This design was run with modified .lib files in place of the original ASAP7 PDK's. Gate delays, capacitances and power were changed (see the excerpt below), so these are not the results of the original ASAP7. The PDK's .lef, .gds and wire RC files are unchanged.

$ cat config.mk
export PLATFORM = asap7
export DESIGN_NAME = twos_to_sign_mag_serial_flat
export DESIGN_NICKNAME = d
export VERILOG_FILES = /design/src/rtl/twos_to_sign_mag_serial_if.sv /design/src/rtl/twos_to_sign_mag_serial.sv /design/src/flat_wrapper.sv
export SDC_FILE = /design/constraint.sdc
export NUM_CORES = 1
export LEC_CHECK = 0
export ABC_AREA = 1
export ABC_CLOCK_PERIOD_IN_PS = 192
export BUFFER_PORTS_ARGS = -buffer_cell BUFx4_ASAP7_75t_R
export CORE_MARGIN = 2
export CORE_UTILIZATION = 49
export CORNER = TC
export CTS_CLUSTER_SIZE = 20
export DETAILED_ROUTE_END_ITERATION = 16
export PLACE_DENSITY_LB_ADDON = 0.12
export RECOVER_POWER = 100
export SLEW_MARGIN = 20
export SYNTH_ARGS = -nofsm -noshare
export SYNTH_HDL_FRONTEND = slang
export SYNTH_SLANG_ARGS = --single-unit
export TC_NLDM_LIB_FILES = /design/modified/asap7sc7p5t_AO_RVT_TT_nldm_211120.lib /design/modified/asap7sc7p5t_INVBUF_RVT_TT_nldm_220122.lib /design/modified/asap7sc7p5t_OA_RVT_TT_nldm_211120.lib /design/modified/asap7sc7p5t_SIMPLE_RVT_TT_nldm_211120.lib /design/modified/asap7sc7p5t_SEQ_RVT_TT_nldm_220123.lib
$ cat constraint.sdc
# times in ps, capacitances in fF
create_clock -name clk -period 192 [get_ports clk]
set_input_delay 9.6 -clock clk [delete_from_list [all_inputs] [get_ports clk]]
set_output_delay 9.6 -clock clk [all_outputs]
set_load 2 [all_outputs]
$ cat src/rtl/twos_to_sign_mag_serial_if.sv
// Handshake bundle for the serial two's-complement to sign-magnitude converter.
// min_neg exists only when TWOS_DEC_MINNEG_EN is defined.
interface twos_to_sign_mag_serial_if #(
    parameter int WIDTH = 4
);
    logic             in_valid;
    logic             in_ready;
    logic [WIDTH-1:0] in_data;
    logic             out_valid;
    logic             out_ready;
    logic             out_sign;
    logic [WIDTH-1:0] out_mag;
`ifdef TWOS_DEC_MINNEG_EN
    logic             min_neg;

    modport master (
        output in_valid, in_data, out_ready,
        input  in_ready, out_valid, out_sign, out_mag, min_neg
    );
    modport slave (
        input  in_valid, in_data, out_ready,
        output in_ready, out_valid, out_sign, out_mag, min_neg
    );
`else
    modport master (
        output in_valid, in_data, out_ready,
        input  in_ready, out_valid, out_sign, out_mag
    );
    modport slave (
        input  in_valid, in_data, out_ready,
        output in_ready, out_valid, out_sign, out_mag
    );
`endif
endinterface

$ cat src/rtl/twos_to_sign_mag_serial.sv
// Bit-serial two's-complement to sign-magnitude converter, LSB first, one bit per clock.
// Optional min_neg flag (most-negative input) enabled by defining TWOS_DEC_MINNEG_EN.
module twos_to_sign_mag_serial #(
    parameter int WIDTH = 4
) (
    input  logic clk,
    input  logic rst,
    twos_to_sign_mag_serial_if.slave bus
);
    localparam int CW = (WIDTH > 1) ? $clog2(WIDTH) : 1;

    localparam logic [1:0] S_IDLE  = 2'd0;
    localparam logic [1:0] S_SHIFT = 2'd1;
    localparam logic [1:0] S_DONE  = 2'd2;

    logic [1:0]       r_state;
    logic [WIDTH-1:0] r_sreg;
    logic [WIDTH-1:0] r_mag;
    logic [CW-1:0]    r_cnt;
    logic             r_sign;
    logic             r_seen_one;
    logic             w_bit;
    logic             w_out_bit;
    logic             w_last;

    assign w_bit     = r_sreg[0];
    // Copy up to and including the first 1, invert everything after it.
    assign w_out_bit = (r_sign && r_seen_one) ? ~w_bit : w_bit;
    assign w_last    = (r_cnt == CW'(WIDTH - 1));

    always_ff @(posedge clk or posedge rst) begin
        if (rst) begin
            r_state    <= S_IDLE;
            r_sreg     <= '0;
            r_mag      <= '0;
            r_cnt      <= '0;
            r_sign     <= 1'b0;
            r_seen_one <= 1'b0;
        end else begin
            case (r_state)
                S_IDLE: begin
                    if (bus.in_valid) begin
                        r_sreg     <= bus.in_data;
                        r_sign     <= bus.in_data[WIDTH-1];
                        r_seen_one <= 1'b0;
                        r_cnt      <= '0;
                        r_state    <= S_SHIFT;
                    end
                end
                S_SHIFT: begin
                    r_sreg     <= r_sreg >> 1;
                    r_mag      <= {w_out_bit, r_mag[WIDTH-1:1]};
                    r_seen_one <= r_seen_one | w_bit;
                    if (w_last) begin
                        r_state <= S_DONE;
                    end else begin
                        r_cnt <= r_cnt + 1'b1;
                    end
                end
                S_DONE: begin
                    if (bus.out_ready) begin
                        r_state <= S_IDLE;
                    end
                end
                default: r_state <= S_IDLE;
            endcase
        end
    end

`ifdef TWOS_DEC_MINNEG_EN
    logic r_min_neg;

    // At the last shift seen_one still covers only bits 0..WIDTH-2.
    always_ff @(posedge clk or posedge rst) begin
        if (rst) begin
            r_min_neg <= 1'b0;
        end else if (r_state == S_IDLE && bus.in_valid) begin
            r_min_neg <= 1'b0;
        end else if (r_state == S_SHIFT && w_last) begin
            r_min_neg <= r_sign && !r_seen_one;
        end
    end

    assign bus.min_neg = r_min_neg;
`endif

    assign bus.in_ready  = (r_state == S_IDLE);
    assign bus.out_valid = (r_state == S_DONE);
    assign bus.out_sign  = r_sign;
    assign bus.out_mag   = r_mag;
endmodule

$ cat src/flat_wrapper.sv
// flat-port wrapper written by rule: the top's interface ports become plain ports
module twos_to_sign_mag_serial_flat 
#(
    parameter int WIDTH = 4
)
  (clk, rst, bus_in_valid, bus_in_data, bus_out_ready, bus_in_ready, bus_out_valid, bus_out_sign, bus_out_mag);
  twos_to_sign_mag_serial_if #(.WIDTH(WIDTH)) bus_i ();
  input  logic clk;
  input  logic rst;
  input wire logic [$bits(bus_i.in_valid)-1:0] bus_in_valid;
  input wire logic [$bits(bus_i.in_data)-1:0] bus_in_data;
  input wire logic [$bits(bus_i.out_ready)-1:0] bus_out_ready;
  output wire logic [$bits(bus_i.in_ready)-1:0] bus_in_ready;
  output wire logic [$bits(bus_i.out_valid)-1:0] bus_out_valid;
  output wire logic [$bits(bus_i.out_sign)-1:0] bus_out_sign;
  output wire logic [$bits(bus_i.out_mag)-1:0] bus_out_mag;
  assign bus_i.in_valid = bus_in_valid;
  assign bus_i.in_data = bus_in_data;
  assign bus_i.out_ready = bus_out_ready;
  assign bus_in_ready = bus_i.in_ready;
  assign bus_out_valid = bus_i.out_valid;
  assign bus_out_sign = bus_i.out_sign;
  assign bus_out_mag = bus_i.out_mag;
  twos_to_sign_mag_serial #(.WIDTH(WIDTH)) u_core (.clk(clk), .rst(rst), .bus(bus_i));
endmodule
$ cat asap7_excerpts/config.mk
# Excerpt of asap7/config.mk
# A value set with ?= is a default, which the design's own settings replace.
export DONT_USE_CELLS          = *x1p*_ASAP7* *xp*_ASAP7*
export DONT_USE_CELLS          += SDF* ICG*
export MIN_ROUTING_LAYER       ?= M2
export MIN_CLK_ROUTING_LAYER   ?= M4
export MAX_ROUTING_LAYER       ?= M7
$ cat asap7_excerpts/tech.lef
# Excerpt of asap7/lef/asap7_tech_1x_201209.lef
LAYER M1
  TYPE ROUTING ;
  DIRECTION VERTICAL ;
  PITCH 0.036 ;
  WIDTH 0.018 ;
END M1
LAYER M2
  TYPE ROUTING ;
  DIRECTION HORIZONTAL ;
  WIDTH 0.018 ;
  PITCH 0.045 0.036 ;
END M2
LAYER M3
  TYPE ROUTING ;
  DIRECTION VERTICAL ;
  PITCH 0.036 ;
  WIDTH 0.018 ;
END M3
LAYER M4
  TYPE ROUTING ;
  DIRECTION HORIZONTAL ;
  PITCH 0.048 ;
  WIDTH 0.024 ;
END M4
LAYER M5
  TYPE ROUTING ;
  DIRECTION VERTICAL ;
  PITCH 0.048 ;
  WIDTH 0.024 ;
END M5
LAYER M6
  TYPE ROUTING ;
  DIRECTION HORIZONTAL ;
  PITCH 0.064 ;
  WIDTH 0.032 ;
END M6
LAYER M7
  TYPE ROUTING ;
  DIRECTION VERTICAL ;
  PITCH 0.064 ;
  WIDTH 0.032 ;
  TYPE ROUTING ;
  DIRECTION VERTICAL ;
END M7
# Excerpt of asap7/lef/asap7sc7p5t_28_R_1x_220121a.lef
SITE asap7sc7p5t
  CLASS CORE ;
  SIZE 0.054 BY 0.270 ;
END asap7sc7p5t
$ cat asap7_excerpts/setRC.tcl
# Excerpt of asap7/setRC.tcl
# kohm/um and fF/um, for estimates until the routed wires are extracted.
set_layer_rc -layer M2 -resistance 4.62311E-02 -capacitance 1.84542E-01
set_layer_rc -layer M3 -resistance 3.63251E-02 -capacitance 1.53955E-01
set_layer_rc -layer M4 -resistance 2.03083E-02 -capacitance 1.89434E-01
set_layer_rc -layer M5 -resistance 1.93005E-02 -capacitance 1.71593E-01
set_layer_rc -layer M6 -resistance 1.18619E-02 -capacitance 1.76146E-01
set_layer_rc -layer M7 -resistance 1.25311E-02 -capacitance 1.47030E-01
set_wire_rc -signal -resistance 3.23151E-02 -capacitance 1.73323E-01
set_wire_rc -clock -resistance 5.13971E-02 -capacitance 1.44549E-01
$ cat asap7_excerpts/modified/cells.lib
/* Modified .lib (not the original ASAP7 values) */
/* Excerpt of the modified library that the flow read. It holds, for a selection of cell families,
   the type with the most instances after synthesis of the first run. Some cells of the worst setup
   path after layout of the first run are included. Some of that path's arcs have their delay table,
   with only the index points near the path's slews and loads. Where several tables fit an arc's
   edges, the slowest sets its delay; tables that set no delay on this path are left out. The other
   tables are samples, cut to their first index points. All files have the units and conditions of
   the first. Other cells, attributes and tables are omitted. */
/* /design/modified/asap7sc7p5t_AO_RVT_TT_nldm_211120.lib (modified) */
library (asap7sc7p5t_AO_RVT_TT_nldm_211120) {
  delay_model : table_lookup;
  capacitive_load_unit (1,ff);
  leakage_power_unit : "1pW";
  time_unit : "1ps";
  voltage_unit : "1V";
  nom_voltage : 0.7;
  lu_table_template (delay_template_7x7_x1) {
    variable_1 : input_net_transition;
    variable_2 : total_output_net_capacitance;
  }
  cell (AO21x1_ASAP7_75t_R) {
    area : 0.08748;
    leakage_power () {
      value : 52.1732;
    }
    pin (Y) {
      direction : output;
      function : "(A1 * A2) + (B)";
      max_capacitance : 46.08;
      timing () {
        related_pin : "A1";
        timing_sense : positive_unate;
        timing_type : combinational;
        cell_rise (delay_template_7x7_x1) {
          index_1 ("5, 10, 20");
          index_2 ("0.72, 1.44, 2.88");
          values ( \
            "15.1456, 18.1183, 23.5201", \
            "16.152, 19.1233, 24.52", \
            "18.0006, 20.975, 26.3828" \
          );
        }
      }
    }
    pin (A1) {
      direction : input;
      capacitance : 0.66167;
    }
    pin (A2) {
      direction : input;
      capacitance : 0.678324;
    }
    pin (B) {
      direction : input;
      capacitance : 0.679177;
    }
  }
}
/* /design/modified/asap7sc7p5t_INVBUF_RVT_TT_nldm_220122.lib (modified) */
library (asap7sc7p5t_INVBUF_RVT_TT_nldm_211120) {
  lu_table_template (delay_template_7x7_x1) {
    variable_1 : input_net_transition;
    variable_2 : total_output_net_capacitance;
  }
  cell (BUFx12f_ASAP7_75t_R) {
    area : 0.26244;
    leakage_power () {
      value : 491.127;
    }
    pin (Y) {
      direction : output;
      function : "A";
      max_capacitance : 368.64;
    }
    pin (A) {
      direction : input;
      capacitance : 2.62403;
    }
  }
  cell (BUFx3_ASAP7_75t_R) {
    area : 0.08748;
    pin (Y) {
      direction : output;
      function : "A";
      max_capacitance : 92.16;
      timing () {
        related_pin : "A";
        timing_sense : positive_unate;
        timing_type : combinational;
        cell_rise (delay_template_7x7_x1) {
          index_1 ("5, 10, 20, 40, 80");
          index_2 ("1.44, 2.88, 5.76");
          values ( \
            "11.6553, 13.4847, 16.6929", \
            "13.0021, 14.8224, 18.0286", \
            "15.5035, 17.3057, 20.4904", \
            "19.4766, 21.3324, 24.5704", \
            "24.8393, 26.7962, 30.0642" \
          );
        }
        cell_fall (delay_template_7x7_x1) {
          index_1 ("40, 80");
          index_2 ("1.44, 2.88, 5.76");
          values ( \
            "21.4537, 23.2238, 26.1576", \
            "27.9695, 29.8738, 32.9788" \
          );
        }
      }
    }
    pin (A) {
      direction : input;
      capacitance : 0.705141;
    }
  }
  cell (INVx1_ASAP7_75t_R) {
    area : 0.04374;
    leakage_power () {
      value : 27.1142;
    }
    pin (Y) {
      direction : output;
      function : "!A";
      max_capacitance : 46.08;
    }
    pin (A) {
      direction : input;
      capacitance : 0.812106;
    }
  }
  cell (INVx2_ASAP7_75t_R) {
    area : 0.05832;
    pin (Y) {
      direction : output;
      function : "!A";
      max_capacitance : 92.16;
      timing () {
        related_pin : "A";
        timing_sense : negative_unate;
        timing_type : combinational;
        cell_rise (delay_template_7x7_x1) {
          index_1 ("10, 20");
          index_2 ("1.44, 2.88");
          values ( \
            "8.77611, 11.8586", \
            "11.7349, 15.7084" \
          );
        }
      }
    }
    pin (A) {
      direction : input;
      capacitance : 1.56258;
    }
  }
}
/* /design/modified/asap7sc7p5t_OA_RVT_TT_nldm_211120.lib (modified) */
library (asap7sc7p5t_OA_RVT_TT_nldm_211120) {
  lu_table_template (delay_template_7x7_x1) {
    variable_1 : input_net_transition;
    variable_2 : total_output_net_capacitance;
  }
  power_lut_template (power_template_7x7_x1) {
    variable_1 : input_transition_time;
    variable_2 : total_output_net_capacitance;
  }
  cell (OAI21x1_ASAP7_75t_R) {
    area : 0.11664;
    leakage_power () {
      value : 65.84;
    }
    pin (Y) {
      direction : output;
      function : "(!A1 * !A2) + (!B)";
      max_capacitance : 46.08;
      timing () {
        related_pin : "B";
        timing_sense : negative_unate;
        timing_type : combinational;
        when : "(!A1 * A2)";
        cell_fall (delay_template_7x7_x1) {
          index_1 ("10, 20");
          index_2 ("2.88, 5.76, 11.52");
          values ( \
            "11.7543, 17.8295, 29.7559", \
            "14.1423, 20.1229, 32.1818" \
          );
        }
      }
      internal_power () {
        related_pin : "B";
        when : "(!A1 * A2)";
        rise_power (power_template_7x7_x1) {
          index_1 ("5, 10, 20");
          index_2 ("0.72, 1.44, 2.88");
          values ( \
            "0.591628, 0.597982, 0.608193", \
            "0.574395, 0.585903, 0.590086", \
            "0.566906, 0.570269, 0.583537" \
          );
        }
      }
    }
    pin (A1) {
      direction : input;
      capacitance : 1.26814;
    }
    pin (A2) {
      direction : input;
      capacitance : 1.08585;
    }
    pin (B) {
      direction : input;
      capacitance : 1.42579;
    }
  }
}
/* /design/modified/asap7sc7p5t_SIMPLE_RVT_TT_nldm_211120.lib (modified) */
library (asap7sc7p5t_SIMPLE_RVT_TT_nldm_211120) {
  lu_table_template (delay_template_7x7_x1) {
    variable_1 : input_net_transition;
    variable_2 : total_output_net_capacitance;
  }
  power_lut_template (power_template_7x7_x1) {
    variable_1 : input_transition_time;
    variable_2 : total_output_net_capacitance;
  }
  cell (AND2x2_ASAP7_75t_R) {
    area : 0.08748;
    leakage_power () {
      value : 70.3994;
    }
    pin (Y) {
      direction : output;
      function : "(A * B)";
      max_capacitance : 92.16;
      timing () {
        related_pin : "A";
        timing_sense : positive_unate;
        timing_type : combinational;
        cell_rise (delay_template_7x7_x1) {
          index_1 ("5, 10, 20");
          index_2 ("1.44, 2.88");
          values ( \
            "17.8557, 21.1482", \
            "18.9687, 22.2513", \
            "21.09, 24.367" \
          );
        }
      }
    }
    pin (A) {
      direction : input;
      capacitance : 0.521992;
    }
    pin (B) {
      direction : input;
      capacitance : 0.568428;
    }
  }
  cell (NAND2x1_ASAP7_75t_R) {
    area : 0.08748;
    leakage_power () {
      value : 51.0919;
    }
    pin (Y) {
      direction : output;
      function : "(!A) + (!B)";
      max_capacitance : 46.08;
      timing () {
        related_pin : "A";
        timing_sense : negative_unate;
        timing_type : combinational;
        cell_rise (delay_template_7x7_x1) {
          index_1 ("5, 10");
          index_2 ("0.72, 1.44");
          values ( \
            "12.6601, 16.2764", \
            "14.7528, 18.4879" \
          );
        }
      }
    }
    pin (A) {
      direction : input;
      capacitance : 1.0595;
    }
    pin (B) {
      direction : input;
      capacitance : 1.05965;
    }
  }
  cell (NOR2x1_ASAP7_75t_R) {
    area : 0.08748;
    leakage_power () {
      value : 54.9821;
    }
    pin (Y) {
      direction : output;
      function : "(!A * !B)";
      max_capacitance : 46.08;
      timing () {
        related_pin : "A";
        timing_sense : negative_unate;
        timing_type : combinational;
        cell_rise (delay_template_7x7_x1) {
          index_1 ("5, 10");
          index_2 ("0.72, 1.44");
          values ( \
            "6.17244, 8.03836", \
            "7.17242, 9.05307" \
          );
        }
        cell_fall (delay_template_7x7_x1) {
          index_1 ("5, 10, 20");
          index_2 ("1.44, 2.88");
          values ( \
            "7.33863, 10.436", \
            "8.41704, 11.5148", \
            "10.6774, 13.8432" \
          );
        }
      }
      internal_power () {
        related_pin : "B";
        rise_power (power_template_7x7_x1) {
          index_1 ("5, 10, 20");
          index_2 ("0.72, 1.44, 2.88");
          values ( \
            "0.353526, 0.360454, 0.365433", \
            "0.342317, 0.352978, 0.355936", \
            "0.334622, 0.340303, 0.346614" \
          );
        }
      }
    }
    pin (A) {
      direction : input;
      capacitance : 1.14155;
    }
    pin (B) {
      direction : input;
      capacitance : 1.15959;
    }
  }
  cell (TIEHIx1_ASAP7_75t_R) {
    area : 0.04374;
    leakage_power () {
      value : 0.657625;
    }
    pin (H) {
      direction : output;
      function : "1";
    }
  }
  cell (XOR2x2_ASAP7_75t_R) {
    area : 0.16038;
    leakage_power () {
      value : 141.184;
    }
    pin (Y) {
      direction : output;
      function : "(A * !B) + (!A * B)";
      max_capacitance : 92.16;
      timing () {
        related_pin : "A";
        timing_sense : positive_unate;
        timing_type : combinational;
        when : "!B";
        cell_rise (delay_template_7x7_x1) {
          index_1 ("5, 10");
          index_2 ("1.44, 2.88, 5.76");
          values ( \
            "24.1892, 28.2916, 35.3224", \
            "25.4559, 29.5555, 36.5862" \
          );
        }
      }
    }
    pin (A) {
      direction : input;
      capacitance : 0.976087;
    }
    pin (B) {
      direction : input;
      capacitance : 1.03035;
    }
  }
}
/* /design/modified/asap7sc7p5t_SEQ_RVT_TT_nldm_220123.lib (modified) */
library (asap7sc7p5t_SEQ_RVT_TT_nldm_220123) {
  lu_table_template (delay_template_7x7) {
    variable_1 : input_net_transition;
    variable_2 : total_output_net_capacitance;
  }
  power_lut_template (passive_power_template_7x1) {
    variable_1 : input_transition_time;
  }
  cell (DFFASRHQNx1_ASAP7_75t_R) {
    area : 0.37908;
    leakage_power () {
      value : 121.193;
    }
    pin (QN) {
      direction : output;
      function : "IQN";
      max_capacitance : 46.08;
      timing () {
        related_pin : "CLK";
        timing_sense : non_unate;
        timing_type : rising_edge;
        cell_rise (delay_template_7x7) {
          index_1 ("20, 40");
          index_2 ("0.72, 1.44, 2.88");
          values ( \
            "55.2388, 60.3369, 68.692", \
            "60.7063, 65.7889, 74.1546" \
          );
        }
      }
    }
    pin (CLK) {
      direction : input;
      capacitance : 0.472157;
      internal_power () {
        when : "(!D * !RESETN * !SETN * !QN)";
        rise_power (passive_power_template_7x1) {
          index_1 ("5, 10");
          values ( \
            "0.3845, 0.380316" \
          );
        }
      }
    }
    pin (D) {
      direction : input;
      capacitance : 0.572913;
    }
    pin (RESETN) {
      direction : input;
      capacitance : 0.754586;
    }
    pin (SETN) {
      direction : input;
      capacitance : 1.10104;
    }
    ff (IQN,IQNN) {
      clear : "!SETN";
      clocked_on : "CLK";
      next_state : "!D";
      preset : "!RESETN";
    }
  }
}
(results with the modified .lib)
=== Use of the excerpt's cells after synthesis of the first run ===
{| class="wikitable"
|+ Instances and area
! library cell !! number !! total area (um2)
|-
| NOR2x1 || 18 || 1.575
|-
| INVx1 || 15 || 0.656
|-
| DFFASRHQNx1 || 14 || 5.307
|-
| OAI21x1 || 7 || 0.816
|-
| AO21x1 || 4 || 0.350
|-
| NAND2x1 || 3 || 0.262
|-
| INVx2 || 3 || 0.175
|-
| BUFx12f || 1 || 0.262
|-
| XOR2x2 || 1 || 0.160
|-
| AND2x2 || 1 || 0.087
|-
| BUFx3 || 1 || 0.087
|-
| TIEHIx1 || 1 || 0.044
|-
| other types (6) || 14 || 1.852
|-
| all cells || 83 || 11.635
|}

=== Slew, load and delay along the final worst setup path of the first run ===
Extracted parasitics: loads include the wires, and delays are computed at the effective capacitance, not at the whole load.

* Path type: register to register
* Clock arrival at the launching flip-flop: 32.5 ps

{| class="wikitable"
|+ Arcs
! library cell !! arc !! edge in and out !! input wire delay (ps) !! slew at the input (ps) !! output load (fF) !! arc delay (ps)
|-
| DFFASRHQNx1 || CLK -> QN || rise -> rise || 0.0 || 20.4 || 2.66 || 67.3
|-
| BUFx3 || A -> Y || rise -> rise || 0.3 || 37.2 || 0.88 || 18.2
|-
| BUFx3 || A -> Y || rise -> rise || 0.1 || 6.3 || 3.45 || 14.4
|-
| OAI21x1 || B -> Y || rise -> fall || 0.2 || 11.1 || 9.03 || 24.3
|-
| BUFx3 || A -> Y || fall -> fall || 0.8 || 46.3 || 1.35 || 22.3
|-
| NOR2x1 || A -> Y || fall -> rise || 0.2 || 7.1 || 1.25 || 7.9
|-
| NOR2x1 || A -> Y || rise -> fall || 0.1 || 11.1 || 1.65 || 9.1
|-
| INVx2 || A -> Y || fall -> rise || 0.1 || 11.0 || 0.64 || 7.3
|}

* Data arrival time: 205.2 ps
* Required time: 208.8 ps
* Slack: 3.6 ps

(results with the modified .lib)
==> flow_summary.html, run 1 <==
<table>
<tr><th>Metric</th><th>Value</th></tr>
<tr><th colspan="2">Outcome</th></tr>
<tr><td>Status</td><td>finished, final reports clean</td></tr>
<tr><th colspan="2">Route</th></tr>
<tr><td>Drt drc</td><td>0</td></tr>
<tr><td>Iteration count of the initial detailed-routing pass</td><td>2</td></tr>
<tr><td>Routed WL per cell</td><td>1.261 um</td></tr>
<tr><td>Via count of the routed design</td><td>slightly above 800</td></tr>
<tr><td>Count of routing violations after the opening detailed-route iteration</td><td>3</td></tr>
<tr><td>Total wirelength of the detailed-routed design</td><td>203 um</td></tr>
<tr><td>ANT nets after route</td><td>0</td></tr>
<tr><td>Post-detailed-route via-to-cell ratio</td><td>5.012</td></tr>
<tr><th colspan="2">Logic synthesis</th></tr>
<tr><td>Cells after synthesis</td><td>between 80 and 90</td></tr>
<tr><td>Mean area per synthesized cell</td><td>0.1402 um2</td></tr>
<tr><td>Fraction of synthesized cell area in xor and xnor cells</td><td>0.01378</td></tr>
<tr><td>Adder-cell area share of the yosys netlist</td><td>0</td></tr>
<tr><td>Count of different cell masters after synthesis</td><td>18</td></tr>
<tr><td>Dominant combinational cell family by area after synthesis</td><td>simple AND/OR/NAND/NOR gates</td></tr>
<tr><td>Post-synthesis compound-gate area fraction</td><td>0.1717</td></tr>
<tr><td>Sequential element share of the synthesized area</td><td>0.4561</td></tr>
<tr><td>Synthesis Warnings</td><td>1</td></tr>
<tr><td>Cell Area, Synth</td><td>11.64 um2</td></tr>
<tr><td>Number of storage elements in the synthesis netlist</td><td>14</td></tr>
<tr><td>Fraction of the mapped netlist area in simple logic gates</td><td>0.2343</td></tr>
<tr><th colspan="2">Floorplanning</th></tr>
<tr><td>Starting density of the core</td><td>0.5274</td></tr>
<tr><td>Top-Level Pins</td><td>15</td></tr>
<tr><td>Die height</td><td>8.872 um</td></tr>
<tr><td>Die area</td><td>78.71 um2</td></tr>
<tr><td>DIE WIDTH</td><td>around 9 um</td></tr>
<tr><td>Core Box Area</td><td>22.06 um2</td></tr>
<tr><td>Site Rows</td><td>17</td></tr>
<tr><th colspan="2">Cells and area</th></tr>
<tr><td>Final instance count without filler cells</td><td>161</td></tr>
<tr><td>Number of fill cells in the layout</td><td>133</td></tr>
<tr><td>Ant. Diodes</td><td>0</td></tr>
<tr><td>Fraction of layout cells with a size suffix above 1</td><td>0.3465</td></tr>
<tr><td>Post-layout nets</td><td>136</td></tr>
<tr><td>Core occupancy in the finished layout</td><td>0.7217</td></tr>
<tr><td>Area overhead of the layout relative to synthesis</td><td>36.84%</td></tr>
<tr><td>Area taken by multi-input logic gates</td><td>4.884 um2</td></tr>
<tr><td>Seq. cell area</td><td>5.307 um2</td></tr>
<tr><td>Final instance area</td><td>15.92 um2</td></tr>
<tr><th colspan="2">Clock tree</th></tr>
<tr><td>TritonCTS clock tree</td><td>built</td></tr>
<tr><td>Root Buffer</td><td>BUFx2_ASAP7_75t_R</td></tr>
<tr><td>Number of buffers on the longest clock path</td><td>2</td></tr>
<tr><td>Number of clock buffers inserted by TritonCTS</td><td>3</td></tr>
<tr><td>Clk sink count</td><td>14</td></tr>
<tr><td>Clock transition at path regs</td><td>20 ps</td></tr>
<tr><td>Depth of the CTS H-tree</td><td>1</td></tr>
<tr><td>Source-to-sink clock delay at the later pin of the worst-skew pair</td><td>32 ps</td></tr>
<tr><th colspan="2">STA</th></tr>
<tr><td>Post-layout min period</td><td>188.4 ps</td></tr>
<tr><td>Hold violation total from the final report</td><td>0</td></tr>
<tr><td>Worst-case hold slack</td><td>2.173 ps</td></tr>
<tr><td>Worst Setup Slack, final</td><td>3.611 ps</td></tr>
<tr><td>Worst slew slack as a fraction of its limit</td><td>0.6013</td></tr>
<tr><td>Peak clock frequency supported by timing</td><td>5308 MHz</td></tr>
<tr><td>Fraction of the cycle the final worst path needs</td><td>0.9812</td></tr>
<tr><td>Post-Route Setup TNS</td><td>0 ps</td></tr>
<tr><td>Layout Skew</td><td>2.394 ps</td></tr>
<tr><td>Setup violations, final</td><td>0</td></tr>
<tr><td>Final slew viol count</td><td>0</td></tr>
<tr><td>Tightest Pin Transition</td><td>127.6 ps</td></tr>
<tr><th colspan="2">Power and ir drop</th></tr>
<tr><td>Clock network power share</td><td>0.110</td></tr>
<tr><td>Final Total Pwr</td><td>0.8645 mW</td></tr>
<tr><td>Net switching share of the total power</td><td>0.3324</td></tr>
<tr><td>Reported net switching power</td><td>0.2873 mW</td></tr>
<tr><td>Static leakage power</td><td>5.746 nW</td></tr>
<tr><td>Areal power density over the cells</td><td>approximately 54000 mW/mm2</td></tr>
<tr><td>Share of power burned in registers</td><td>0.285</td></tr>
<tr><td>Combinational fraction of design power</td><td>0.606</td></tr>
<tr><td>Max IR drop VDD</td><td>16.53 mV</td></tr>
<tr><td>Design internal power</td><td>0.5771 mW</td></tr>
<tr><th colspan="2">Placement</th></tr>
<tr><td>Area after DPL</td><td>14.99 um2</td></tr>
<tr><td>Input/output buffers</td><td>14</td></tr>
<tr><td>Setup slack after placement</td><td>between 7 and 8 ps</td></tr>
<tr><td>Inst Count DP</td><td>150</td></tr>
<tr><td>Routability congestion estimate from global placement</td><td>0.5086</td></tr>
<tr><td>Detailed-placement wirelength estimate</td><td>between 150 and 200 um</td></tr>
<tr><th colspan="2">Setup path</th></tr>
<tr><td>Crit path launch type</td><td>flop</td></tr>
<tr><td>Cell Chain, Critical Path</td><td>BUFx3, BUFx3, OAI21x1, BUFx3, NOR2x1, NOR2x1, INVx2</td></tr>
<tr><td>Endpoint required time on the critical path</td><td>209 ps</td></tr>
<tr><td>Slowest stage cell, crit path</td><td>DFFASRHQNx1_ASAP7_75t_R</td></tr>
<tr><td>Critical Path Max Stage Delay</td><td>67 ps</td></tr>
<tr><td>Arr. time, crit path</td><td>slightly above 200 ps</td></tr>
<tr><td>Element type at the critical path end</td><td>flop</td></tr>
<tr><td>Biggest fanout along the worst timing path</td><td>8</td></tr>
<tr><td>Cell seen most often among critical-path stages</td><td>BUFx3_ASAP7_75t_R</td></tr>
<tr><td>Setup Crit Path Kind</td><td>reg -&gt; reg</td></tr>
<tr><th colspan="2">Global routing</th></tr>
<tr><td>Number of global-route vias before repair</td><td>approximately 740</td></tr>
<tr><td>First-pass GRT wire length</td><td>340 um</td></tr>
<tr><td>Aggregate global routing overflow</td><td>0</td></tr>
<tr><td>Maximum number of pins on one net before global-route repair</td><td>15</td></tr>
<tr><td>Total GRT Usage</td><td>0.03345</td></tr>
<tr><th colspan="2">Job</th></tr>
<tr><td>Number of maximum-capacitance violations</td><td>0</td></tr>
<tr><th colspan="2">Min path</th></tr>
<tr><td>Path class of the lowest-slack min-delay path</td><td>in -&gt; reg</td></tr>
</table>
## registers in the layout, indices dropped and copies added (netlist names)
register,count
u_core.r_sreg,4
u_core.r_seen_one,1
u_core.bus.out_sign,1
u_core.r_state,2
u_core.r_cnt,2
u_core.bus.out_mag,4
## path summary, 6_finish.rpt
| path | startpoint | end | slack [ps] | depth (start not counted) |
|---|---|---|---|---|
| worst max-delay path | u_core.r_state[1] | u_core.r_sreg[3] | 4 | 7 |
| worst min-delay path | bus_in_data[1] | u_core.r_sreg[1] | 2 | 4 |
| worst max register to register | u_core.r_state[1] | u_core.r_sreg[3] | 4 | 7 |
| worst min register to register | u_core.bus.out_sign | u_core.bus.out_sign | 59 | 1 |
| max in group asynchronous | rst | u_core.bus.out_mag[1] | 161 | 2 |
| min in group asynchronous | rst | u_core.r_cnt[1] | 6 | 2 |
## cells in the mapped netlist
cell type / instances / area (um2)
INVx2_ASAP7_75t_R: 3 / 0.1750
AO22x1_ASAP7_75t_R: 1 / 0.1312
OA21x2_ASAP7_75t_R: 4 / 0.4082
AND2x2_ASAP7_75t_R: 1 / 0.08748
BUFx12f_ASAP7_75t_R: 1 / 0.2624
BUFx3_ASAP7_75t_R: 1 / 0.08748
NOR3x1_ASAP7_75t_R: 5 / 0.8019
NOR2x1_ASAP7_75t_R: 18 / 1.575
INVx8_ASAP7_75t_R: 1 / 0.1458
NAND2x1_ASAP7_75t_R: 3 / 0.2624
XOR2x2_ASAP7_75t_R: 1 / 0.1604
BUFx2_ASAP7_75t_R: 1 / 0.07290
TIEHIx1_ASAP7_75t_R: 1 / 0.04374
DFFASRHQNx1_ASAP7_75t_R: 14 / 5.307
INVx1_ASAP7_75t_R: 15 / 0.6561
OAI21x1_ASAP7_75t_R: 7 / 0.8165
AO21x1_ASAP7_75t_R: 4 / 0.3499
OAI22x1_ASAP7_75t_R: 2 / 0.2916
## cell families after synthesis
group                  Yosys count
AND/OR/NAND/NOR                 27
XOR/XNOR                         1
flip-flops                      14
AO/OA/AOI/OAI                   18
buffers and inverters           22
other                            1
## power by group through the flow
stage	combinational [mW]	clock, mW	sequential, mW
floorplan	0.360	0	0.247
global placement	0.486	0	0.248
detailed placement	0.487	0	0.249
CTS	0.490	0.0955	0.246
global route	0.542	0.0991	0.249
finish	0.523	0.0950	0.246
## routing by layer
layer	track usage	up-vias	wire length, um
M1	-	325	-
M2	0.07333	434	75
M3	0.05625	35	93
M4	0.02238	13	25
M5	0.01371	0	9
M6	0	0	0
M7	0	-	0
## critical path, delay by kind of cell, from the launching register on
family,cells,cell delay [ps]
flops,1,67
simple gates,2,17
compound gates,1,24
buf+inv,4,62
## final cells by class
cell class                      count  share of cell area
Sequential cell                    14              0.3333
Multi-Input combinational cell     46              0.3068
Timing Repair Buffer               30              0.1731
Tap cell                           34             0.06227
Inverter                           19             0.06136
Clock buffer                        4             0.02473
Tie cell                           14             0.03846
## timing repair
action / in CTS / in global routing
setup endpoints to repair: 1 / 2
gates resized for setup: 1 / 0
pin swaps: 0 / 1
hold buffers: 2 / 0
setup buffers: 0 / 5
hold endpoints to repair: 2 / 0
## placed cells by master (no fill, tap or decap), drive strengths merged
cell / instances
BUF: 34
AND2: 1
OA21: 4
NOR2: 18
DFFASRHQN: 14
NAND2: 3
INV: 19
OAI21: 7
OAI22: 2
AO22: 1
AO21: 4
TIEHI: 14
NOR3: 5
XOR2: 1
(Power assumes the default switching activity.)
==> inputs of run 2 (changes only) <==
BUFFER_PORTS_ARGS = -buffer_cell BUFx2_ASAP7_75t_R   (was -buffer_cell BUFx4_ASAP7_75t_R)
(results with the modified .lib)
==> run 2 against run 1 <==
Net effect: combinational power shrank 13%; sequential power hardly changed; design area down 3.8%; die area unchanged; via count is 4.1% lower; clock power about the same; first-iteration DRC count grew to 2.7 times the previous value; worst setup slack gained 6.2 ps; flip-flop and latch count is the same; sequential share of layout area grew 1.3 points.
==> flow_summary.html, run 2 (synthesis results as in run 1) <==
<table>
<tr><th>Metric</th><th>Value</th></tr>
<tr><th colspan="2">Cells and area</th></tr>
<tr><td>Most common library cell in the layout ignoring fill and taps</td><td>BUFx2_ASAP7_75t_R (was NOR2x1_ASAP7_75t_R)</td></tr>
<tr><td>Ant. Diodes</td><td>0 (unchanged)</td></tr>
<tr><td>Post-layout nets</td><td>134 (was 136)</td></tr>
<tr><td>Commonest cells after routing, fill and taps aside</td><td>BUFx2_ASAP7_75t_R, NOR2x1_ASAP7_75t_R, INVx1_ASAP7_75t_R (was NOR2x1_ASAP7_75t_R, INVx1_ASAP7_75t_R, BUFx4_ASAP7_75t_R, DFFASRHQNx1_ASAP7_75t_R, TIEHIx1_ASAP7_75t_R)</td></tr>
<tr><td>Final instance count without filler cells</td><td>159 (was 161)</td></tr>
<tr><td>Area overhead of the layout relative to synthesis</td><td>31.70% (was 36.84%)</td></tr>
<tr><td>Number of fill cells in the layout</td><td>114 (was 133)</td></tr>
<tr><td>Fraction of layout cells with a size suffix above 1</td><td>0.3360 (was 0.3465)</td></tr>
<tr><th colspan="2">STA</th></tr>
<tr><td>RSZ-0062 raised after global routing</td><td>false</td></tr>
<tr><td>Final slew viol count</td><td>0 (unchanged)</td></tr>
<tr><td>Peak clock frequency supported by timing</td><td>5487 MHz (was 5308 MHz)</td></tr>
<tr><td>Hold violation total from the final report</td><td>0 (unchanged)</td></tr>
<tr><td>Layout Skew</td><td>2.383 ps (was 2.394 ps)</td></tr>
<tr><td>Worst Setup Slack, final</td><td>9.767 ps (was 3.611 ps)</td></tr>
<tr><td>Fraction of the cycle the final worst path needs</td><td>0.9491 (was 0.9812)</td></tr>
<tr><td>Tightest Pin Transition</td><td>125.3 ps (was 127.6 ps)</td></tr>
<tr><td>Post-layout min period</td><td>182.2 ps (was 188.4 ps)</td></tr>
<tr><td>Post-Route Setup TNS</td><td>0 ps (unchanged)</td></tr>
<tr><td>Worst-case hold slack</td><td>0.2720 ps (was 2.173 ps)</td></tr>
<tr><td>Worst slew slack as a fraction of its limit</td><td>0.6086 (was 0.6013)</td></tr>
<tr><td>Setup violations, final</td><td>0 (unchanged)</td></tr>
<tr><th colspan="2">Route</th></tr>
<tr><td>Iteration count of the initial detailed-routing pass</td><td>2 (unchanged)</td></tr>
<tr><td>Total wirelength of the detailed-routed design</td><td>198 um (was 203 um)</td></tr>
<tr><td>Count of routing violations after the opening detailed-route iteration</td><td>8 (was 3)</td></tr>
<tr><td>Top sig layer</td><td>M5 (unchanged)</td></tr>
<tr><td>Total length of routed M4 wires</td><td>13 um (was 25 um)</td></tr>
<tr><td>Wl on M2</td><td>85 um (was 75 um)</td></tr>
<tr><td>Sum of M3 wire segment lengths after detailed routing</td><td>89 um (was 93 um)</td></tr>
<tr><td>Drt drc</td><td>0 (unchanged)</td></tr>
<tr><td>Post-detailed-route via-to-cell ratio</td><td>4.868 (was 5.012)</td></tr>
<tr><td>Routed WL per cell</td><td>1.245 um (was 1.261 um)</td></tr>
<tr><td>ANT nets after route</td><td>0 (unchanged)</td></tr>
<tr><td>Via count of the routed design</td><td>774 (was 807)</td></tr>
<tr><th colspan="2">Placement</th></tr>
<tr><td>Routability congestion estimate from global placement</td><td>0.4985 (was 0.5086)</td></tr>
<tr><td>Setup slack after placement</td><td>12.94 ps (was 7.759 ps)</td></tr>
<tr><td>Detailed-placement wirelength estimate</td><td>158.3 um (was 160.9 um)</td></tr>
<tr><td>Inst Count DP</td><td>149 (was 150)</td></tr>
<tr><td>Input/output buffers</td><td>14 (unchanged)</td></tr>
<tr><th colspan="2">Clock tree</th></tr>
<tr><td>Number of clock buffers inserted by TritonCTS</td><td>3 (unchanged)</td></tr>
<tr><td>Clock transition at path regs</td><td>21 ps (was 20 ps)</td></tr>
<tr><td>Depth of the CTS H-tree</td><td>1 (unchanged)</td></tr>
<tr><td>TritonCTS clock tree</td><td>built (unchanged)</td></tr>
<tr><td>Source-to-sink clock delay at the later pin of the worst-skew pair</td><td>32 ps (about the same)</td></tr>
<tr><td>Number of buffers on the longest clock path</td><td>2 (unchanged)</td></tr>
<tr><td>Root Buffer</td><td>BUFx2_ASAP7_75t_R (unchanged)</td></tr>
<tr><td>Clk sink count</td><td>14 (unchanged)</td></tr>
<tr><th colspan="2">Global routing</th></tr>
<tr><td>Number of global-route vias before repair</td><td>721 (was 737)</td></tr>
<tr><td>Total GRT Usage</td><td>0.03185 (was 0.03345)</td></tr>
<tr><td>First-pass GRT wire length</td><td>324 um (was 340 um)</td></tr>
<tr><td>Aggregate global routing overflow</td><td>0 (unchanged)</td></tr>
<tr><td>Maximum number of pins on one net before global-route repair</td><td>15 (unchanged)</td></tr>
<tr><th colspan="2">Outcome</th></tr>
<tr><td>Status</td><td>finished, final reports clean (unchanged)</td></tr>
<tr><th colspan="2">Setup path</th></tr>
<tr><td>Critical Path Source</td><td>u_core.r_state[0] (was u_core.r_state[1])</td></tr>
<tr><td>Setup Crit Path Kind</td><td>reg -&gt; reg (unchanged)</td></tr>
<tr><td>Endpoint required time on the critical path</td><td>210 ps (was 209 ps)</td></tr>
<tr><td>Biggest fanout along the worst timing path</td><td>9 (was 8)</td></tr>
<tr><td>Arr. time, crit path</td><td>201 ps (was 205 ps)</td></tr>
<tr><td>Element type at the critical path end</td><td>flop (unchanged)</td></tr>
<tr><td>Crit path launch type</td><td>flop (unchanged)</td></tr>
<tr><td>Worst reg2reg startpoint</td><td>u_core.r_state[0] (was u_core.r_state[1])</td></tr>
<tr><th colspan="2">Power and ir drop</th></tr>
<tr><td>Static leakage power</td><td>5.038 nW (was 5.746 nW)</td></tr>
<tr><td>Areal power density over the cells</td><td>51910 mW/mm2 (was 54300 mW/mm2)</td></tr>
<tr><td>Max IR drop VDD</td><td>17.05 mV (was 16.53 mV)</td></tr>
<tr><th colspan="2">Floorplanning</th></tr>
<tr><td>Core Box Area</td><td>22.06 um2 (unchanged)</td></tr>
<tr><td>DIE WIDTH</td><td>8.872 um (unchanged)</td></tr>
<tr><td>Die height</td><td>8.872 um (unchanged)</td></tr>
<tr><td>Die area</td><td>78.71 um2 (unchanged)</td></tr>
<tr><td>Site Rows</td><td>17 (unchanged)</td></tr>
<tr><td>Top-Level Pins</td><td>15 (unchanged)</td></tr>
<tr><td>Starting density of the core</td><td>0.5274 (unchanged)</td></tr>
<tr><th colspan="2">Job</th></tr>
<tr><td>Number of maximum-capacitance violations</td><td>0 (unchanged)</td></tr>
<tr><th colspan="2">Min path</th></tr>
<tr><td>Path class of the lowest-slack min-delay path</td><td>in -&gt; async (was in -&gt; reg)</td></tr>
</table>
run 2: through the flow:
step	power (mW)	cell area, um2	utilization
6_report	0.7954	15.32	0.6946
5_1_grt	0.8168	15.32	0.6946
4_1_cts	0.8068	15.38	0.6973
3_5_place_dp	0.7091	14.55	0.6596
3_3_place_gp	0.7057	14.55	0.6596
2_1_floorplan	0.6079	12.20	-
run 2: layout make-up:
class / instances / area, um2 / area share
Sequential cell: 14 / 5.307 / 0.3463
Multi-Input combinational cell: 46 / 4.884 / 0.3187
Timing Repair Buffer: 28 / 2.158 / 0.1408
Tap cell: 34 / 0.9914 / 0.06470
Inverter: 19 / 0.9769 / 0.06375
Tie cell: 14 / 0.6124 / 0.03996
Clock buffer: 4 / 0.3937 / 0.02569
run 2: worst max-delay path, cell delays in order (launching register included):
cell                     delay [ps]
DFFASRHQNx1_ASAP7_75t_R          58
BUFx3_ASAP7_75t_R                22
BUFx3_ASAP7_75t_R                25
NOR2x1_ASAP7_75t_R               12
INVx1_ASAP7_75t_R                19
AND2x2_ASAP7_75t_R               24
NOR2x1_ASAP7_75t_R                7
run 2: path summary, 6_finish.rpt:
| path | end | slack, ps | depth (start not counted) |
|---|---|---|---|
| worst max-delay path | u_core.r_cnt[0] | 10 | 6 |
| worst min-delay path | u_core.r_sreg[3] | 0.3 | 2 |
| worst max register to register | u_core.r_cnt[0] | 10 | 6 |
| worst min register to register | u_core.bus.out_sign | 60 | 1 |
| max in group asynchronous | u_core.bus.out_mag[0] | 167 | 2 |
| min in group clk | u_core.r_state[1] | 8 | 4 |
run 2: layer usage:
layer  GRT usage  vias up
M1             -      321
M2       0.07074      412
M3       0.05744       28
M4       0.01718       13
M5       0.01107        0
M6             0        0
M7             0        -
run 2: timing repair:
item,in CTS,in global routing
endpoints found under the hold margin,6,0
gates resized for setup,0,1
hold buffers,6,0
setup buffers,0,0
setup endpoints to repair,0,1
run 2: where the power goes:
group | internal, mW | switching [mW] | total, mW
logic | 0.242 | 0.213 | 0.456
registers | 0.206 | 0.0386 | 0.245
clock network | 0.0657 | 0.0296 | 0.0953
total | 0.514 | 0.281 | 0.795
==> inputs of run 3 (changes only) <==
ABC_CLOCK_PERIOD_IN_PS = 230   (was 192)
CORE_MARGIN = 0.75   (was 2)
CORE_UTILIZATION = 59   (was 49)
clock period = 230 ps   (was 192 ps; I/O delays follow)
(results with the modified .lib)
==> run 3 against run 2 <==
Net effect: die area down 55%; global-route usage up 3.8 points; combinational power down 27%; first-iteration DRC count unchanged; worst setup slack better by 18 ps; utilization up 7.5 points; largest cell class unchanged.
==> flow_summary.html, run 3 (synthesis results as in run 1) <==
<table>
<tr><th>Metric</th><th>Value</th></tr>
<tr><th colspan="2">Outcome</th></tr>
<tr><td>Status</td><td>finished, final reports clean (unchanged)</td></tr>
<tr><th colspan="2">Clock tree</th></tr>
<tr><td>Post-CTS setup buffers</td><td>0 (unchanged)</td></tr>
<tr><td>Root Buffer</td><td>BUFx2_ASAP7_75t_R (unchanged)</td></tr>
<tr><td>Depth of the CTS H-tree</td><td>1 (unchanged)</td></tr>
<tr><td>Clk sink count</td><td>14 (unchanged)</td></tr>
<tr><td>TritonCTS clock tree</td><td>built (unchanged)</td></tr>
<tr><td>Source-to-sink clock delay at the later pin of the worst-skew pair</td><td>32 ps (about the same)</td></tr>
<tr><td>Number of buffers on the longest clock path</td><td>2 (unchanged)</td></tr>
<tr><td>Clock transition at path regs</td><td>20 ps (was 21 ps)</td></tr>
<tr><td>Number of gates resized after CTS</td><td>0 (unchanged)</td></tr>
<tr><td>Number of clock buffers inserted by TritonCTS</td><td>3 (unchanged)</td></tr>
<tr><th colspan="2">STA</th></tr>
<tr><td>Worst slew slack as a fraction of its limit</td><td>0.6085 (was 0.6086)</td></tr>
<tr><td>Hold violation total from the final report</td><td>0 (unchanged)</td></tr>
<tr><td>Final slew viol count</td><td>0 (unchanged)</td></tr>
<tr><td>Post-Route Setup TNS</td><td>0 ps (unchanged)</td></tr>
<tr><td>Peak clock frequency supported by timing</td><td>4945 MHz (was 5487 MHz)</td></tr>
<tr><td>Worst Setup Slack, final</td><td>27.78 ps (was 9.767 ps)</td></tr>
<tr><td>Layout Skew</td><td>2.302 ps (was 2.383 ps)</td></tr>
<tr><td>Worst-case hold slack</td><td>1.095 ps (was 0.2720 ps)</td></tr>
<tr><td>Setup violations, final</td><td>0 (unchanged)</td></tr>
<tr><td>Post-layout min period</td><td>202.2 ps (was 182.2 ps)</td></tr>
<tr><td>Fraction of the cycle the final worst path needs</td><td>0.8792 (was 0.9491)</td></tr>
<tr><td>RSZ-0062 raised after global routing</td><td>false (unchanged)</td></tr>
<tr><td>Tightest Pin Transition</td><td>125.3 ps (about the same)</td></tr>
<tr><th colspan="2">Floorplanning</th></tr>
<tr><td>Die height</td><td>5.940 um (was 8.872 um)</td></tr>
<tr><td>Top-Level Pins</td><td>15 (unchanged)</td></tr>
<tr><td>Core Box Area</td><td>19.13 um2 (was 22.06 um2)</td></tr>
<tr><td>Starting density of the core</td><td>0.6082 (was 0.5274)</td></tr>
<tr><td>Die area</td><td>35.28 um2 (was 78.71 um2)</td></tr>
<tr><td>Site Rows</td><td>16 (was 17)</td></tr>
<tr><td>DIE WIDTH</td><td>5.940 um (was 8.872 um)</td></tr>
<tr><th colspan="2">Route</th></tr>
<tr><td>Iteration count of the initial detailed-routing pass</td><td>4 (was 2)</td></tr>
<tr><td>Drt drc</td><td>0 (unchanged)</td></tr>
<tr><td>Count of routing violations after the opening detailed-route iteration</td><td>8 (unchanged)</td></tr>
<tr><td>Routed WL per cell</td><td>1.152 um (was 1.245 um)</td></tr>
<tr><td>Via count of the routed design</td><td>784 (was 774)</td></tr>
<tr><td>ANT nets after route</td><td>0 (unchanged)</td></tr>
<tr><td>Post-detailed-route via-to-cell ratio</td><td>5.192 (was 4.868)</td></tr>
<tr><td>Total wirelength of the detailed-routed design</td><td>174 um (was 198 um)</td></tr>
<tr><th colspan="2">Setup path</th></tr>
<tr><td>Critical Path Source</td><td>u_core.r_state[0] (unchanged)</td></tr>
<tr><td>Element type at the critical path end</td><td>flop (unchanged)</td></tr>
<tr><td>Arr. time, crit path</td><td>218 ps (was 201 ps)</td></tr>
<tr><td>Setup Crit Path Kind</td><td>reg -&gt; reg (unchanged)</td></tr>
<tr><td>Crit path launch type</td><td>flop (unchanged)</td></tr>
<tr><td>Biggest fanout along the worst timing path</td><td>10 (was 9)</td></tr>
<tr><td>Worst reg2reg path depth</td><td>5 (was 6)</td></tr>
<tr><td>Endpoint required time on the critical path</td><td>246 ps (was 210 ps)</td></tr>
<tr><td>Worst reg2reg startpoint</td><td>u_core.r_state[0] (unchanged)</td></tr>
<tr><th colspan="2">Placement</th></tr>
<tr><td>Inst Count DP</td><td>142 (was 149)</td></tr>
<tr><td>Detailed-placement wirelength estimate</td><td>130.4 um (was 158.3 um)</td></tr>
<tr><td>Area after DPL</td><td>14.00 um2 (was 14.55 um2)</td></tr>
<tr><td>Input/output buffers</td><td>14 (unchanged)</td></tr>
<tr><td>Routability congestion estimate from global placement</td><td>0.5029 (was 0.4985)</td></tr>
<tr><td>Setup slack after placement</td><td>31.24 ps (was 12.94 ps)</td></tr>
<tr><th colspan="2">Cells and area</th></tr>
<tr><td>Final instance area</td><td>14.73 um2 (was 15.32 um2)</td></tr>
<tr><td>Number of fill cells in the layout</td><td>115 (was 114)</td></tr>
<tr><td>Seq. cell area</td><td>5.307 um2 (unchanged)</td></tr>
<tr><td>Final instance count without filler cells</td><td>151 (was 159)</td></tr>
<tr><td>Post-layout nets</td><td>128 (was 134)</td></tr>
<tr><td>Commonest cells after routing, fill and taps aside</td><td>BUFx2_ASAP7_75t_R, NOR2x1_ASAP7_75t_R, INVx1_ASAP7_75t_R (unchanged)</td></tr>
<tr><td>Most common library cell in the layout ignoring fill and taps</td><td>BUFx2_ASAP7_75t_R (unchanged)</td></tr>
<tr><td>Area taken by multi-input logic gates</td><td>4.884 um2 (unchanged)</td></tr>
<tr><td>Area overhead of the layout relative to synthesis</td><td>26.56% (was 31.70%)</td></tr>
<tr><td>Core occupancy in the finished layout</td><td>0.7698 (was 0.6946)</td></tr>
<tr><td>Ant. Diodes</td><td>0 (unchanged)</td></tr>
<tr><td>Fraction of layout cells with a size suffix above 1</td><td>0.2941 (was 0.3360)</td></tr>
<tr><th colspan="2">Min path</th></tr>
<tr><td>Hold Path Origin</td><td>bus_in_data[3]</td></tr>
<tr><td>Path class of the lowest-slack min-delay path</td><td>in -&gt; reg (was in -&gt; async)</td></tr>
<tr><td>Hold path depth</td><td>4</td></tr>
<tr><th colspan="2">Power and ir drop</th></tr>
<tr><td>Final Total Pwr</td><td>0.6189 mW (was 0.7954 mW)</td></tr>
<tr><td>Areal power density over the cells</td><td>42030 mW/mm2 (was 51910 mW/mm2)</td></tr>
<tr><td>Max IR drop VDD</td><td>15.18 mV (was 17.05 mV)</td></tr>
<tr><td>Static leakage power</td><td>4.601 nW (was 5.038 nW)</td></tr>
<tr><th colspan="2">Global routing</th></tr>
<tr><td>Number of global-route vias before repair</td><td>767 (was 721)</td></tr>
<tr><td>Total GRT Usage</td><td>0.06944 (was 0.03185)</td></tr>
<tr><td>First-pass GRT wire length</td><td>304 um (was 324 um)</td></tr>
<tr><td>Maximum number of pins on one net before global-route repair</td><td>15 (unchanged)</td></tr>
<tr><td>Aggregate global routing overflow</td><td>0 (unchanged)</td></tr>
<tr><th colspan="2">Job</th></tr>
<tr><td>Number of maximum-capacitance violations</td><td>0 (unchanged)</td></tr>
</table>
run 3: layout make-up:
type                            count  area share
Tap cell                           32     0.06337
Clock buffer                        4     0.02673
Tie cell                           14     0.04158
Multi-Input combinational cell     46      0.3317
Timing Repair Buffer               22      0.1109
Sequential cell                    14      0.3604
Inverter                           19     0.06535
run 3: worst paths after layout:
path                                  endpoint  slack, ps
hold reg to reg            u_core.bus.out_sign         59
max in group asynchronous     u_core.r_sreg[1]        203
min in group asynchronous    u_core.r_seen_one          2
hold / removal             u_core.bus.out_sign          1
setup / recovery               u_core.r_cnt[0]         28
setup reg to reg               u_core.r_cnt[0]         28
run 3: layer usage:
metal  wire [um]  vias to the layer above  global-route usage
M4            12                       14             0.02340
M7             0                        -                   0
M6             0                        0                   0
M2            69                      424              0.1559
M3            84                       37              0.1284
M1             -                      309                   -
M5             7                        0             0.03590
run 3: report_power, final:
part	switching [mW]	total (mW)	leakage, nW	internal, mW
Clock	0.0242	0.0790	0.266	0.0548
Sequential	0.0353	0.207	0.988	0.172
Combinational	0.168	0.333	3.35	0.165
Total	0.227	0.619	4.60	0.392
run 3: repair_timing:
| action | CTS | global route |
|---|---|---|
| endpoints found under the setup margin | 0 | 0 |
| hold buffers | 4 | 1 |
| hold endpoints to repair | 4 | 1 |
run 3: worst max-delay path: stages, from the launching register on:
cell and delay, ps:
DFFASRHQNx1_ASAP7_75t_R 56, BUFx3_ASAP7_75t_R 31, NOR2x1_ASAP7_75t_R 33, INVx1_ASAP7_75t_R 31
AND2x2_ASAP7_75t_R 27, NOR2x1_ASAP7_75t_R 7
